**src/rtl/ascii_pkg.sv**
```systemverilog
// ASCII character constants and classification helpers shared by case-conversion paths.
// Latency: n/a (constants and a combinational function only).
// Backpressure: n/a.
package ascii_pkg;

  localparam logic [7:0] ASCII_UPPER_A = 8'h41;
  localparam logic [7:0] ASCII_UPPER_Z = 8'h5A;
  localparam logic [7:0] ASCII_NUL     = 8'h00;
  localparam int         CASE_BIT      = 5;

  // True for 'A'..'Z' only; bytes with bit 7 set fall outside the range naturally.
  function automatic logic is_upper(input logic [7:0] b);
    return (b >= ASCII_UPPER_A) && (b <= ASCII_UPPER_Z);
  endfunction

endpackage

```
**src/rtl/sync_fifo.sv**
```systemverilog
// Single-clock FIFO with registered storage; full/empty derived from wrap-bit pointers.
// Latency: a write is visible at rdata the cycle after the push edge.
// Backpressure: push ignored while full, pop ignored while empty; no full-with-pop pass-through.
//
// Ports: clk, rst_n (sync, active-low), push/wdata write side, pop read side,
//        full/empty status, rdata = head entry (forced to 0 while empty).
module sync_fifo #(
  parameter int WIDTH = 8,
  parameter int DEPTH = 4
) (
  input  logic             clk,
  input  logic             rst_n,
  input  logic             push,
  input  logic [WIDTH-1:0] wdata,
  input  logic             pop,
  output logic             full,
  output logic             empty,
  output logic [WIDTH-1:0] rdata
);

  localparam int AW = $clog2(DEPTH);

  // One extra pointer bit separates "wrapped, same slot" (full) from "same slot" (empty).
  logic [AW:0]      wr_ptr_q, wr_ptr_d;
  logic [AW:0]      rd_ptr_q, rd_ptr_d;
  logic [WIDTH-1:0] mem_q [DEPTH];
  logic [WIDTH-1:0] mem_d [DEPTH];
  logic             do_push;
  logic             do_pop;

  assign full    = (wr_ptr_q[AW] != rd_ptr_q[AW]) && (wr_ptr_q[AW-1:0] == rd_ptr_q[AW-1:0]);
  assign empty   = (wr_ptr_q == rd_ptr_q);
  assign do_push = push && !full;
  assign do_pop  = pop && !empty;
  assign rdata   = empty ? '0 : mem_q[rd_ptr_q[AW-1:0]];

  always_comb begin
    mem_d    = mem_q;
    wr_ptr_d = wr_ptr_q;
    rd_ptr_d = rd_ptr_q;
    if (do_push) begin
      mem_d[wr_ptr_q[AW-1:0]] = wdata;
      wr_ptr_d                = wr_ptr_q + 1'b1;
    end
    if (do_pop) begin
      rd_ptr_d = rd_ptr_q + 1'b1;
    end
  end

  always_ff @(posedge clk) begin
    if (!rst_n) begin
      wr_ptr_q <= '0;
      rd_ptr_q <= '0;
    end else begin
      wr_ptr_q <= wr_ptr_d;
      rd_ptr_q <= rd_ptr_d;
    end
  end

  // Storage needs no reset: rdata is masked while empty.
  always_ff @(posedge clk) begin
    mem_q <= mem_d;
  end

endmodule

```
**src/rtl/to_lower_stream.sv**
```systemverilog
// Streaming ASCII lowercase converter with output FIFO, saturating conversion counter and per-string stats.
// Latency: byte accepted at edge N appears on out_data at N+1 when the FIFO was empty; counters update at N+1.
// Backpressure: in_ready = FIFO not full (and out of reset); out_ready has no combinational path to in_ready.
//
// Ports: clk, rst_n (sync, active-low); in_data/in_valid/in_ready byte input; out_data/out_valid/out_ready
//        converted byte output; clr_cnt clears conv_cnt; conv_cnt running total; str_done/str_conv per-NUL stats.
module to_lower_stream
  import ascii_pkg::*;
#(
  parameter int DEPTH = 4,
  parameter int CNT_W = 16
) (
  input  logic             clk,
  input  logic             rst_n,
  input  logic [7:0]       in_data,
  input  logic             in_valid,
  output logic             in_ready,
  output logic [7:0]       out_data,
  output logic             out_valid,
  input  logic             out_ready,
  input  logic             clr_cnt,
  output logic [CNT_W-1:0] conv_cnt,
  output logic             str_done,
  output logic [CNT_W-1:0] str_conv
);

  localparam logic [CNT_W-1:0] CNT_MAX = {CNT_W{1'b1}};

  logic             fifo_full;
  logic             fifo_empty;
  logic             accept;
  logic             conv_hit;
  logic             nul_hit;
  logic [7:0]       wr_byte;

  logic [CNT_W-1:0] conv_cnt_q, conv_cnt_d;
  logic [CNT_W-1:0] str_acc_q,  str_acc_d;
  logic [CNT_W-1:0] str_conv_q, str_conv_d;
  logic             str_done_q, str_done_d;

  assign in_ready  = !fifo_full && rst_n;
  assign out_valid = !fifo_empty;
  assign accept    = in_valid && in_ready;
  assign conv_hit  = accept && is_upper(in_data);
  assign nul_hit   = accept && (in_data == ASCII_NUL);

  always_comb begin
    wr_byte = in_data;
    if (is_upper(in_data)) begin
      wr_byte[CASE_BIT] = 1'b1;
    end
  end

  sync_fifo #(
    .WIDTH (8),
    .DEPTH (DEPTH)
  ) u_fifo (
    .clk   (clk),
    .rst_n (rst_n),
    .push  (accept),
    .wdata (wr_byte),
    .pop   (out_ready),
    .full  (fifo_full),
    .empty (fifo_empty),
    .rdata (out_data)
  );

  always_comb begin
    conv_cnt_d = conv_cnt_q;
    str_acc_d  = str_acc_q;
    str_conv_d = str_conv_q;
    str_done_d = nul_hit;

    // Clear wins over a same-cycle conversion.
    if (clr_cnt) begin
      conv_cnt_d = '0;
    end else if (conv_hit && (conv_cnt_q != CNT_MAX)) begin
      conv_cnt_d = conv_cnt_q + 1'b1;
    end

    // NUL is never uppercase, so closing a string and counting are mutually exclusive.
    if (nul_hit) begin
      str_conv_d = str_acc_q;
      str_acc_d  = '0;
    end else if (conv_hit && (str_acc_q != CNT_MAX)) begin
      str_acc_d = str_acc_q + 1'b1;
    end
  end

  always_ff @(posedge clk) begin
    if (!rst_n) begin
      conv_cnt_q <= '0;
      str_acc_q  <= '0;
      str_conv_q <= '0;
      str_done_q <= 1'b0;
    end else begin
      conv_cnt_q <= conv_cnt_d;
      str_acc_q  <= str_acc_d;
      str_conv_q <= str_conv_d;
      str_done_q <= str_done_d;
    end
  end

  assign conv_cnt = conv_cnt_q;
  assign str_conv = str_conv_q;
  assign str_done = str_done_q;

endmodule
```
**config.mk**
```make
export PLATFORM = asap7
export DESIGN_NAME = to_lower_stream
export DESIGN_NICKNAME = d
export VERILOG_FILES = /design/src/rtl/ascii_pkg.sv /design/src/rtl/sync_fifo.sv /design/src/rtl/to_lower_stream.sv
export SDC_FILE = /design/constraint.sdc
export NUM_CORES = 1
export LEC_CHECK = 0
export ABC_AREA = 1
export BUFFER_PORTS_ARGS = -buffer_cell BUFx2_ASAP7_75t_R
export CORE_UTILIZATION = 50
export CORNER = BC
export DETAILED_ROUTE_END_ITERATION = 10
export GPL_TIMING_DRIVEN = 0
export PLACE_DENSITY = 0.72
export SKIP_LAST_GASP = 1
export SYNTH_ARGS = -nofsm -noshare
export SYNTH_HDL_FRONTEND = slang
export SYNTH_SLANG_ARGS = --single-unit
```
**constraint.sdc**
```tcl
# times in ps, capacitances in fF
create_clock -name clk -period 420 [get_ports clk]
set_input_delay 84 -clock clk [delete_from_list [all_inputs] [get_ports clk]]
set_output_delay 84 -clock clk [all_outputs]
set_load 0.5 [all_outputs]
```
**asap7_excerpts/config.mk**
```make
# Excerpt of asap7/config.mk
# A value set with ?= is a default, which the design's own settings replace.
export DONT_USE_CELLS          = *x1p*_ASAP7* *xp*_ASAP7*
export DONT_USE_CELLS          += SDF* ICG*
export PLACE_DENSITY ?= 0.60
export MIN_ROUTING_LAYER       ?= M2
export MIN_CLK_ROUTING_LAYER   ?= M4
export MAX_ROUTING_LAYER       ?= M7
```
**asap7_excerpts/tech.lef**
```lef
# Excerpt of asap7/lef/asap7_tech_1x_201209.lef
LAYER M1
  TYPE ROUTING ;
  DIRECTION VERTICAL ;
  PITCH 0.036 ;
  WIDTH 0.018 ;
END M1
LAYER M2
  TYPE ROUTING ;
  DIRECTION HORIZONTAL ;
  WIDTH 0.018 ;
  PITCH 0.045 0.036 ;
END M2
LAYER M3
  TYPE ROUTING ;
  DIRECTION VERTICAL ;
  PITCH 0.036 ;
  WIDTH 0.018 ;
END M3
LAYER M4
  TYPE ROUTING ;
  DIRECTION HORIZONTAL ;
  PITCH 0.048 ;
  WIDTH 0.024 ;
END M4
LAYER M5
  TYPE ROUTING ;
  DIRECTION VERTICAL ;
  PITCH 0.048 ;
  WIDTH 0.024 ;
END M5
LAYER M6
  TYPE ROUTING ;
  DIRECTION HORIZONTAL ;
  PITCH 0.064 ;
  WIDTH 0.032 ;
END M6
LAYER M7
  TYPE ROUTING ;
  DIRECTION VERTICAL ;
  PITCH 0.064 ;
  WIDTH 0.032 ;
  TYPE ROUTING ;
  DIRECTION VERTICAL ;
END M7
# Excerpt of asap7/lef/asap7sc7p5t_28_R_1x_220121a.lef
SITE asap7sc7p5t
  CLASS CORE ;
  SIZE 0.054 BY 0.270 ;
END asap7sc7p5t
```
**asap7_excerpts/setRC.tcl**
```tcl
# Excerpt of asap7/setRC.tcl
# kohm/um and fF/um, for estimates until the routed wires are extracted.
set_layer_rc -layer M2 -resistance 4.62311E-02 -capacitance 1.84542E-01
set_layer_rc -layer M3 -resistance 3.63251E-02 -capacitance 1.53955E-01
set_layer_rc -layer M4 -resistance 2.03083E-02 -capacitance 1.89434E-01
set_layer_rc -layer M5 -resistance 1.93005E-02 -capacitance 1.71593E-01
set_layer_rc -layer M6 -resistance 1.18619E-02 -capacitance 1.76146E-01
set_layer_rc -layer M7 -resistance 1.25311E-02 -capacitance 1.47030E-01
set_wire_rc -signal -resistance 3.23151E-02 -capacitance 1.73323E-01
set_wire_rc -clock -resistance 5.13971E-02 -capacitance 1.44549E-01
```
**asap7_excerpts/cells.lib**
```liberty
/* An excerpt, not the whole library; the values are those that the flow read. Cells: for some kinds
   of gate, the type with the most total area after synthesis of the first run. Some cells of the
   worst setup path after synthesis of the first run are included. Delay tables are given for some
   arcs of that path, cut to the rows and columns near its slews and loads. All files have the units
   and conditions of the first. Everything else is left out. */
/* asap7/lib/NLDM/asap7sc7p5t_INVBUF_RVT_FF_nldm_220122.lib.gz */
library (asap7sc7p5t_INVBUF_RVT_FF_nldm_211120) {
  delay_model : table_lookup;
  capacitive_load_unit (1,ff);
  leakage_power_unit : "1pW";
  time_unit : "1ps";
  voltage_unit : "1V";
  input_threshold_pct_fall : 50;
  input_threshold_pct_rise : 50;
  nom_temperature : 0;
  nom_voltage : 0.77;
  output_threshold_pct_fall : 50;
  output_threshold_pct_rise : 50;
  slew_lower_threshold_pct_fall : 10;
  slew_lower_threshold_pct_rise : 10;
  slew_upper_threshold_pct_fall : 90;
  slew_upper_threshold_pct_rise : 90;
  operating_conditions (PVT_0P77V_0C) {
    process : 1;
    temperature : 0;
    voltage : 0.77;
  }
  lu_table_template (delay_template_7x7_x1) {
    variable_1 : input_net_transition;
    variable_2 : total_output_net_capacitance;
  }
  cell (BUFx3_ASAP7_75t_R) {
    area : 0.08748;
    pin (Y) {
      direction : output;
      function : "A";
      max_capacitance : 92.16;
      timing () {
        related_pin : "A";
        timing_sense : positive_unate;
        timing_type : combinational;
        cell_rise (delay_template_7x7_x1) {
          index_1 ("5, 10");
          index_2 ("5.76, 11.52, 23.04");
          values ( \
            "16.1685, 21.4832, 31.7658", \
            "17.6644, 22.9715, 33.2555" \
          );
        }
      }
    }
    pin (A) {
      direction : input;
      capacitance : 0.693513;
    }
  }
  cell (INVx2_ASAP7_75t_R) {
    area : 0.05832;
    pin (Y) {
      direction : output;
      function : "!A";
      max_capacitance : 92.16;
      timing () {
        related_pin : "A";
        timing_sense : negative_unate;
        timing_type : combinational;
        cell_fall (delay_template_7x7_x1) {
          index_1 ("10, 20");
          index_2 ("1.44, 2.88, 5.76");
          values ( \
            "5.5889, 7.70026, 11.1566", \
            "7.02784, 9.84565, 14.151" \
          );
        }
      }
    }
    pin (A) {
      direction : input;
      capacitance : 1.32045;
    }
  }
}
/* asap7/lib/NLDM/asap7sc7p5t_OA_RVT_FF_nldm_211120.lib.gz */
library (asap7sc7p5t_OA_RVT_FF_nldm_211120) {
  cell (OAI21x1_ASAP7_75t_R) {
    area : 0.11664;
    leakage_power () {
      value : 91.5746;
    }
    pin (Y) {
      direction : output;
      function : "(!A1 * !A2) + (!B)";
      max_capacitance : 46.08;
    }
    pin (A1) {
      direction : input;
      capacitance : 1.23921;
    }
    pin (A2) {
      direction : input;
      capacitance : 1.07892;
    }
    pin (B) {
      direction : input;
      capacitance : 1.37889;
    }
  }
}
/* asap7/lib/NLDM/asap7sc7p5t_SIMPLE_RVT_FF_nldm_211120.lib.gz */
library (asap7sc7p5t_SIMPLE_RVT_FF_nldm_250407) {
  lu_table_template (delay_template_7x7) {
    variable_1 : input_net_transition;
    variable_2 : total_output_net_capacitance;
  }
  cell (NAND2x1_ASAP7_75t_R) {
    area : 0.08748;
    cell_leakage_power : 73.0228;
    leakage_power () {
      value : 73.0228;
    }
    pin (Y) {
      direction : output;
      function : "(!A) + (!B)";
      max_capacitance : 46.08;
    }
    pin (A) {
      direction : input;
      capacitance : 1.07898;
    }
    pin (B) {
      direction : input;
      capacitance : 1.08055;
    }
  }
  cell (NAND2x2_ASAP7_75t_R) {
    area : 0.1458;
    pin (Y) {
      direction : output;
      function : "(!A) + (!B)";
      max_capacitance : 92.16;
      timing () {
        related_pin : "B";
        timing_sense : negative_unate;
        timing_type : combinational;
        cell_rise (delay_template_7x7) {
          index_1 ("10, 20");
          index_2 ("1.44, 2.88");
          values ( \
            "7.92297, 10.0419", \
            "10.1703, 12.9648" \
          );
        }
      }
    }
    pin (A) {
      direction : input;
      capacitance : 2.09909;
    }
    pin (B) {
      direction : input;
      capacitance : 2.22176;
    }
  }
  cell (NOR2x2_ASAP7_75t_R) {
    area : 0.1458;
    pin (Y) {
      direction : output;
      function : "(!A * !B)";
      max_capacitance : 92.16;
      timing () {
        related_pin : "A";
        timing_sense : negative_unate;
        timing_type : combinational;
        cell_fall (delay_template_7x7) {
          index_1 ("20, 40");
          index_2 ("5.76, 11.52, 23.04");
          values ( \
            "16.8879, 23.7455, 37.2477", \
            "21.8272, 29.9906, 43.7167" \
          );
        }
      }
    }
    pin (A) {
      direction : input;
      capacitance : 2.10831;
    }
    pin (B) {
      direction : input;
      capacitance : 2.22658;
    }
  }
}
/* asap7/lib/NLDM/asap7sc7p5t_SEQ_RVT_FF_nldm_220123.lib */
library (asap7sc7p5t_SEQ_RVT_FF_nldm_220123) {
  cell (DFFHQNx1_ASAP7_75t_R) {
    area : 0.2916;
    leakage_power () {
      value : 150.698;
    }
    pin (QN) {
      direction : output;
      function : "IQN";
      max_capacitance : 46.08;
    }
    pin (CLK) {
      direction : input;
      capacitance : 0.52201;
    }
    pin (D) {
      direction : input;
      capacitance : 0.62135;
    }
    ff (IQN,IQNN) {
      clocked_on : "CLK";
      next_state : "!D";
    }
  }
}
```
* The excerpt's cells in the synthesized netlist of the first run
** Cells by type
- DFFHQNx1 :: number 87, total area 25.369 µm²
- OAI21x1 :: number 54, total area 6.299 µm²
- NAND2x1 :: number 71, total area 6.211 µm²
- NAND2x2 :: number 13, total area 1.895 µm²
- NOR2x2 :: number 6, total area 0.875 µm²
- BUFx3 :: number 7, total area 0.612 µm²
- INVx2 :: number 3, total area 0.175 µm²
- types not in the excerpt (20) :: number 317, total area 29.452 µm²
- total :: number 558, total area 70.888 µm²

* Slew, load and delay along the worst setup path after synthesis of the first run
Ideal clock, no wire load.
** Start of the path
- Path kind :: input to register
- Arrival at the input port :: 84.0 ps
** Arcs
- BUFx3 :: arc A to Y, edge in and out rise to rise, input slew 0.0 ps, fanout 6, load 6.88 fF, cell delay 15.7 ps
- INVx2 :: arc A to Y, edge in and out rise to fall, input slew 16.8 ps, fanout 3, load 3.39 fF, cell delay 9.9 ps
- NAND2x1 :: arc B to Y, edge in and out fall to rise, input slew 12.2 ps, fanout 1, load 1.10 fF, cell delay 9.5 ps
- NOR2x1 :: arc B to Y, edge in and out rise to fall, input slew 15.3 ps, fanout 2, load 2.17 fF, cell delay 12.3 ps
- NAND2x1 :: arc B to Y, edge in and out fall to rise, input slew 16.3 ps, fanout 2, load 1.91 fF, cell delay 13.1 ps
- AOI21x1 :: arc A1 to Y, edge in and out rise to fall, input slew 17.2 ps, fanout 2, load 3.14 fF, cell delay 14.8 ps
- NAND2x2 :: arc A to Y, edge in and out fall to rise, input slew 20.3 ps, fanout 5, load 6.04 fF, cell delay 19.2 ps
- NOR2x2 :: arc A to Y, edge in and out rise to fall, input slew 25.6 ps, fanout 5, load 6.92 fF, cell delay 19.7 ps
- BUFx12f :: arc A to Y, edge in and out fall to fall, input slew 24.8 ps, fanout 10, load 21.24 fF, cell delay 22.2 ps
- NAND2x2 :: arc B to Y, edge in and out fall to rise, input slew 14.6 ps, fanout 1, load 1.09 fF, cell delay 8.4 ps
- AOI21x1 :: arc A2 to Y, edge in and out rise to fall, input slew 15.6 ps, fanout 1, load 0.62 fF, cell delay 7.4 ps
** At the end point
- Arrival time :: 236.3 ps
- Required time :: 408.4 ps
- Path slack :: 172.1 ps

==> impl_results.md, run 1 <==
* Initial core utilization at 51.4%
* Worst setup SP type: flop
* Vias at 4495
* Hold_ws at 34.2 ps
* Global-route wire length before repair at 2.00 mm
* Pleak at 48.5 nW
* Post-synth top area share at 35.8%
* WL final at 1.21 mm
* Row count at 43
* Max-slew headroom at the worst pin at 82.0%
* Clk pin slew, worst setup/hold paths at 19 ps
* Post-detail-place hpwl at 932 um
* Max layer used: M5
* Die area at 193 um2
* Final core utilization at 57.3%
* Gp weighted congestion at 0.521
* Number of failing hold endpoints at the final stage at 0
* DR iter-0 viols at 75
* H-tree Lvls at 3
* Commonest cells post-synth: INVx1, DFFHQNx1, NAND2x1, OAI21x1, NOR2x1
* Syn_area_per_cell at 0.127 um2
* Synth unique cells at 27
* CTS Buf Count at 9
* Core ar. at 138 um2
* Synth area leader: DFFHQNx1
* Final setup viols at 0
* Post-synth net total at 571
* Largest net degree at the start of global routing at 14
* Crit-path max FO at 10
* Die Ht at 13.9 um
* Clock latency on the worst-skew pair at 48 ps
* Most frequent cell after synthesis: INVx1
* Clk_skew at 3.30 ps
* Overall Power at 0.000712 W
* Area growth syn-to-layout at 11.5%
* Final min period at 308 ps
* Gr usage total at 7.98%
* Ys Warns at 1
* Flop-to-flop setup slack at 190 ps
* CP required at 336 ps
* Crit path capture type: output pin
* Ys flop type: DFFHQNx1
* Port-buffer cells at 50
* CTS tree: done
* Worst EP arrival at 224 ps
* Fmax at 3250 MHz
* Nets at 632
* Post-synthesis cell count at 558
* Boundary Pins at 56
* Status: finished clean
* Cells resized by post-CTS repair at 0
* Synthesized cell area at 70.9 um2
* First-pass DRT Iterations at 2
* Max Cap Violations at 0
* Max IR drop VDD at 0.00354 V
* Synth area leaders: DFFHQNx1, OAI21x1, NAND2x1
* Wire length on M3 at 623 um
* Slew Limit Fails at 0
* DRT M2 WL at 464 um
* Total clock sinks at 87
* WL/cell at 1.70 um
* DR vias/cell at 6.34
* Vias in the first global route at 4360
* Post-CTS setup buffer count at 0
* Root Buffer: BUFx4
* Hold Crit Class: flop to flop
* Grt ovf at 0
* Drt drc at 0
* Setup TNS Final at 0 ps
* Routed length on M4 at 76 um
* # hold bufs at CTS at 0
* Worst Setup Path Type: flop to output pin
* Register area share after synthesis at 35.8%
* Worst-Margin Slew at 57.5 ps
* Final antenna-violating net count at 0
* FF+latch count, synth at 87
* ANT cells at 0
* RSZ-0062 raised after global routing: no
* Die width at 13.9 um
* Final Cycle Share at 73.2%
* Deepest clock path buffer count at 2
* Share of cells above drive strength 1 at 27.0%
* PwrDens at 9010 mW/mm2
* Synth async-reset ratio at 0%
## final timing paths
path                                      to  cells after the start                             from
setup / recovery                 out_data[5]                      6  u_fifo.rd_ptr_q[0]$_SDFFE_PN0P_
hold / removal    u_fifo.mem_q[25]$_DFFE_PP_                      1       u_fifo.mem_q[25]$_DFFE_PP_
setup reg to reg   conv_cnt[10]$_SDFFE_PP0P_                      9         conv_cnt[0]$_SDFFE_PP0P_
hold reg to reg   u_fifo.mem_q[25]$_DFFE_PP_                      1       u_fifo.mem_q[25]$_DFFE_PP_
## layer usage
layer | global-route usage [%] | up-vias
M7 | 0 | -
M6 | 0 | 0
M5 | 2.78 | 0
M4 | 2.42 | 40
M3 | 17.1 | 150
M2 | 16.5 | 2432
M1 | - | 1873
## where the power goes
part / total [W] / internal, W / leakage, nW / switching [W]
Combinational: 0.000120 / 0.0000534 / 32.8 / 0.0000666
Clock: 0.000222 / 0.000114 / 1.64 / 0.000107
Sequential: 0.000370 / 0.000353 / 14.1 / 0.0000174
Total: 0.000712 / 0.000521 / 48.5 / 0.000191
## sequential cells by signal, indices dropped and copies added, names as in the netlist
signal           count
str_acc_q           16
str_conv            16
conv_cnt            16
u_fifo.mem_q        32
u_fifo.rd_ptr_q      3
u_fifo.wr_ptr_q      3
str_done             1
## kinds of logic after synthesis
group           Yosys count  synth area share [%]
simple gates            162                  22.6
xor+xnor                 27                  6.15
flops                    87                  35.8
buf+inv                 121                  9.63
compound gates          161                  25.8
## through the flow
step / cells / worst slack (ps) / instance area (um2)
after floorplan: 558 / 172 / 70.9
after global placement: 694 / 150 / 77.0
after detailed placement: 694 / 149 / 77.0
after CTS: 709 / 110 / 79.0
after global routing: 709 / 104 / 79.0
final: 709 / 112 / 79.0
## final cells by class
class | count | area, um2
fill | 757 | 58.9
multi-input combinational | 350 | 38.7
sequential | 87 | 25.4
inverter | 93 | 4.11
timing repair buffer | 50 | 3.65
buffer | 28 | 2.71
tap | 86 | 2.51
clock buffer | 14 | 1.90
clock inverter | 1 | 0.0729
## placed cells by master (no fill, tap or decap), types with 3 or more instances in the layout
cell and count:
AND2x2 7, AND3x1 9, AO21x1 22, AO22x1 24, AOI21x1 42, BUFx2 65
BUFx3 7, BUFx4 9, BUFx4f 4, BUFx6f 4, DFFHQNx1 87, INVx1 90
INVx2 3, NAND2x1 71, NAND2x2 13, NOR2x1 50, NOR2x2 6, OA21x2 18
OAI21x1 54, XOR2x2 25
## critical path: stages, from the launching register on
cell and delay [ps]:
DFFHQNx1 48, BUFx2 30, INVx1 14, BUFx2 31, OA21x2 24, OA21x2 16
BUFx2 13
Note: power is estimated with default switching activity, not from simulation.
==> run 2, diff against run 1 <==
ABC_AREA = 0   (was 1)
PLACE_DENSITY = 0.73   (was 0.72)
clock period = 315 ps   (was 420 ps; I/O delays follow)
==> impl_results.md, run 2 <==
* Status: finished clean (unchanged)
* Ys Warns at 1 (unchanged)
* Final Cell Area at 70.7 um2 (was 79.0 um2)
* H-tree Lvls at 3 (unchanged)
* Die Ht at 13.2 um (was 13.9 um)
* Combinational power share at 18.3% (was 16.9%)
* Share of cells above drive strength 1 at 33.2% (was 27.0%)
* Die width at 13.2 um (was 13.9 um)
* RSZ-0062 raised after global routing: no (unchanged)
* Clk pin slew, worst setup/hold paths at 19 ps (about the same)
* CTS tree: done (unchanged)
* Worst Setup Path Type: flop to output pin (unchanged)
* Crit-path leading delay family: buffers and inverters (unchanged)
* Max-slew headroom at the worst pin at 82.0% (about the same)
* WL/cell at 1.85 um (was 1.70 um)
* DR vias/cell at 6.70 (was 6.34)
* Buf/Inv on CP at 3 (was 4)
* Number of failing hold endpoints at the final stage at 0 (unchanged)
* Clock latency on the worst-skew pair at 48 ps (about the same)
* Final setup viols at 0 (unchanged)
* Post-synthesis cell count at 497 (was 558)
* Setup TNS Final at 0 ps (unchanged)
* CP required at 252 ps (was 336 ps)
* Synth async-reset ratio at 0% (unchanged)
* Final core utilization at 57.4% (was 57.3%)
* DR iter-0 viols at 104 (was 75)
* PnR worst setup slack at 42.2 ps (was 112 ps)
* Most frequent cell after synthesis: DFFHQNx1 (was INVx1)
* Cells resized by post-CTS repair at 0 (unchanged)
* R2R depth at 7 (was 9)
* Final Cycle Share at 86.6%
* DP Area at 68.8 um2 (was 77.0 um2)
* Port-buffer cells at 51 (was 50)
* Clk_skew at 2.99 ps (was 3.30 ps)
* # hold bufs at CTS at 0 (unchanged)
* Switch Pwr at 0.000250 W (was 0.000191 W)
* PwrDens at 13800 mW/mm2 (was 9010 mW/mm2)
* Post-CTS setup buffer count at 0 (unchanged)
* Crit path top cell by count: BUFx2 (unchanged)
* Drt drc at 0 (unchanged)
* WL final at 1.20 mm (was 1.21 mm)
* Worst setup SP type: flop (unchanged)
* Finished Layout Cells at 646 (was 709)
* Deepest clock path buffer count at 2 (unchanged)
* Synth area leaders: DFFHQNx1, AO21x1, NOR2x1 (was DFFHQNx1, OAI21x1, NAND2x1)
* Max Cap Violations at 0 (unchanged)
* Global-route wire length before repair at 1.94 mm (was 2.00 mm)
* Vias in the first global route at 4062 (was 4360)
* Crit-path max FO at 10 (unchanged)
* Commonest cells post-synth: DFFHQNx1, INVx1, AO21x1, NOR2x1, NAND2x1 (was INVx1, DFFHQNx1, NAND2x1, OAI21x1, NOR2x1)
* FF+latch count, synth at 87 (unchanged)
* Core ar. at 123 um2 (was 138 um2)
* Critical-path cell list: BUFx3 > XOR2x2 > OR3x1 > BUFx2 > OA21x2 > BUFx2 (was BUFx2 > INVx1 > BUFx2 > OA21x2 > OA21x2 > BUFx2)
* Routed length on M4 at 86 um (was 76 um)
* Boundary Pins at 56 (unchanged)
* CP max-delay cell: DFFHQNx1 (unchanged)
* Hold Crit Start: in_data[1] (was u_fifo.mem_q[25]$_DFFE_PP_)
* Syn_area_per_cell at 0.126 um2 (was 0.127 um2)
* Final antenna-violating net count at 0 (unchanged)
* Crit-path max cell delay at 38 ps (was 48 ps)
* Post-detail-place hpwl at 883 um (was 932 um)
* Ys flop type: DFFHQNx1 (unchanged)
* Gp weighted congestion at 0.522 (was 0.521)
* Largest net degree at the start of global routing at 14 (unchanged)
* Int Power at 0.000727 W (was 0.000521 W)
* Max layer used: M5 (unchanged)
* Clk network pwr share at 29.7% (was 31.1%)
* Fmax at 3670 MHz
* Slew Limit Fails at 0 (unchanged)
* Max FFs per register at 32 (unchanged)
* Initial core utilization at 50.9% (was 51.4%)
* DRT M2 WL at 516 um (was 464 um)
* Max IR drop VDD at 0.00701 V (was 0.00354 V)
* Row count at 41 (was 43)
* Commonest non-fill, non-tap cells in the layout: DFFHQNx1, INVx1, BUFx2 (was INVx1, DFFHQNx1, NAND2x1)
* Reg-to-Reg End: str_acc_q[11]$_SDFFE_PP0P_ (was conv_cnt[10]$_SDFFE_PP0P_)
* Critical R2R Launch: str_acc_q[1]$_SDFFE_PP0P_ (was conv_cnt[0]$_SDFFE_PP0P_)
* Wire length on M3 at 557 um (was 623 um)
* Sw frac at 25.6% (was 26.9%)
* Die area at 174 um2 (was 193 um2)
* Commonest non-fill, non-tap cell in the layout: DFFHQNx1 (was INVx1)
* DP Worst Slack at 49.0 ps (was 149 ps)
* Worst EP arrival at 210 ps (was 224 ps)
* Dpl cells at 630 (was 694)
* Grt ovf at 0 (unchanged)
* Root Buffer: BUFx4 (unchanged)
* Hold Crit Class: primary input to flop (was flop to flop)
* Nets at 572 (was 632)
* Post-synth top area share at 40.5% (was 35.8%)
* Total clock sinks at 87 (unchanged)
* Synth area leader: DFFHQNx1 (unchanged)
* Crit path capture type: output pin (unchanged)
* Vias at 4330 (was 4495)
* CTS Buf Count at 9 (unchanged)
* Synthesized cell area at 62.7 um2 (was 70.9 um2)
* Sequential share of power at 52.0% (about the same)
* Gr usage total at 8.49% (was 7.98%)
* Hold path cells at 2 (was 1)
* Biggest register: u_fifo.mem_q (unchanged)
* Pleak at 44.5 nW (was 48.5 nW)
* Worst-Margin Slew at 57.8 ps (was 57.5 ps)
* Synth unique cells at 36 (was 27)
* First-pass DRT Iterations at 4 (was 2)
* Final min period at 273 ps
* Area growth syn-to-layout at 12.9% (was 11.5%)
* Post-synth net total at 510 (was 571)
* ANT cells at 0 (unchanged)
* Register area share after synthesis at 40.5% (was 35.8%)
* Hold path endpoint: u_fifo.mem_q[1]$_DFFE_PP_ (was u_fifo.mem_q[25]$_DFFE_PP_)
* Flop-to-flop setup slack at 78 ps (was 190 ps)
[run 2: how the worst max path moves through the flow]
stage | slack (ps) | depth (start not counted) | start | end
final | 42 | 6 | u_fifo.rd_ptr_q[0]$_SDFFE_PN0P_ | out_data[5]
after global placement | 51 | 8 | in_data[4] | conv_cnt[5]$_SDFFE_PP0P_
after detailed placement | 49 | 8 | in_data[4] | conv_cnt[5]$_SDFFE_PP0P_
after global routing | 35 | 6 | u_fifo.rd_ptr_q[0]$_SDFFE_PN0P_ | out_data[6]
after floorplan | 73 | 8 | in_data[7] | conv_cnt[5]$_SDFFE_PP0P_
after CTS | 41 | 6 | u_fifo.rd_ptr_q[1]$_SDFFE_PN0P_ | out_data[2]
[run 2: stage by stage]
| stage | hold slack [ps] | power, W |
|---|---|---|
| final | 29.6 | 0.000977 |
| after global placement | 37.8 | 0.000701 |
| after detailed placement | 38.9 | 0.000703 |
| after floorplan | 37.0 | 0.000671 |
| after global routing | 27.1 | 0.00100 |
| after CTS | 28.2 | 0.000980 |
[run 2: power groups by stage]
| stage | sequential (W) | combinational (W) | clock (W) |
|---|---|---|---|
| floorplan | 0.000522 | 0.000148 | 0 |
| finish | 0.000509 | 0.000179 | 0.000290 |
| detailed placement | 0.000525 | 0.000178 | 0 |
| global route | 0.000511 | 0.000188 | 0.000304 |
| CTS | 0.000509 | 0.000179 | 0.000292 |
| global placement | 0.000524 | 0.000176 | 0 |
[run 2: area by class of cell]
cell class,count,area (um2)
Sequential cell,87,25.4
Clock inverter,1,0.0729
Inverter,76,3.32
Tap cell,82,2.39
Fill cell,681,52.4
Buffer,31,2.70
Clock buffer,15,1.88
Timing Repair Buffer,51,3.72
Multi-Input combinational cell,303,31.3
[run 2: cells by family (layout without fill, tap and decap cells)]
group	count (synthesis)	in the layout	synth area share, %
AND/OR/NAND/NOR	166	166	25.3
XOR/XNOR	14	14	3.65
flip-flops	87	87	40.5
AO/OA/AOI/OAI	123	123	20.9
buffers and inverters	107	174	9.61
[run 2: per-layer routing]
| layer | vias up | track usage (%) |
|---|---|---|
| M5 | 0 | 3.05 |
| M2 | 2329 | 20.6 |
| M6 | 0 | 0 |
| M3 | 194 | 15.9 |
| M1 | 1766 | - |
| M4 | 41 | 2.19 |
| M7 | - | 0 |
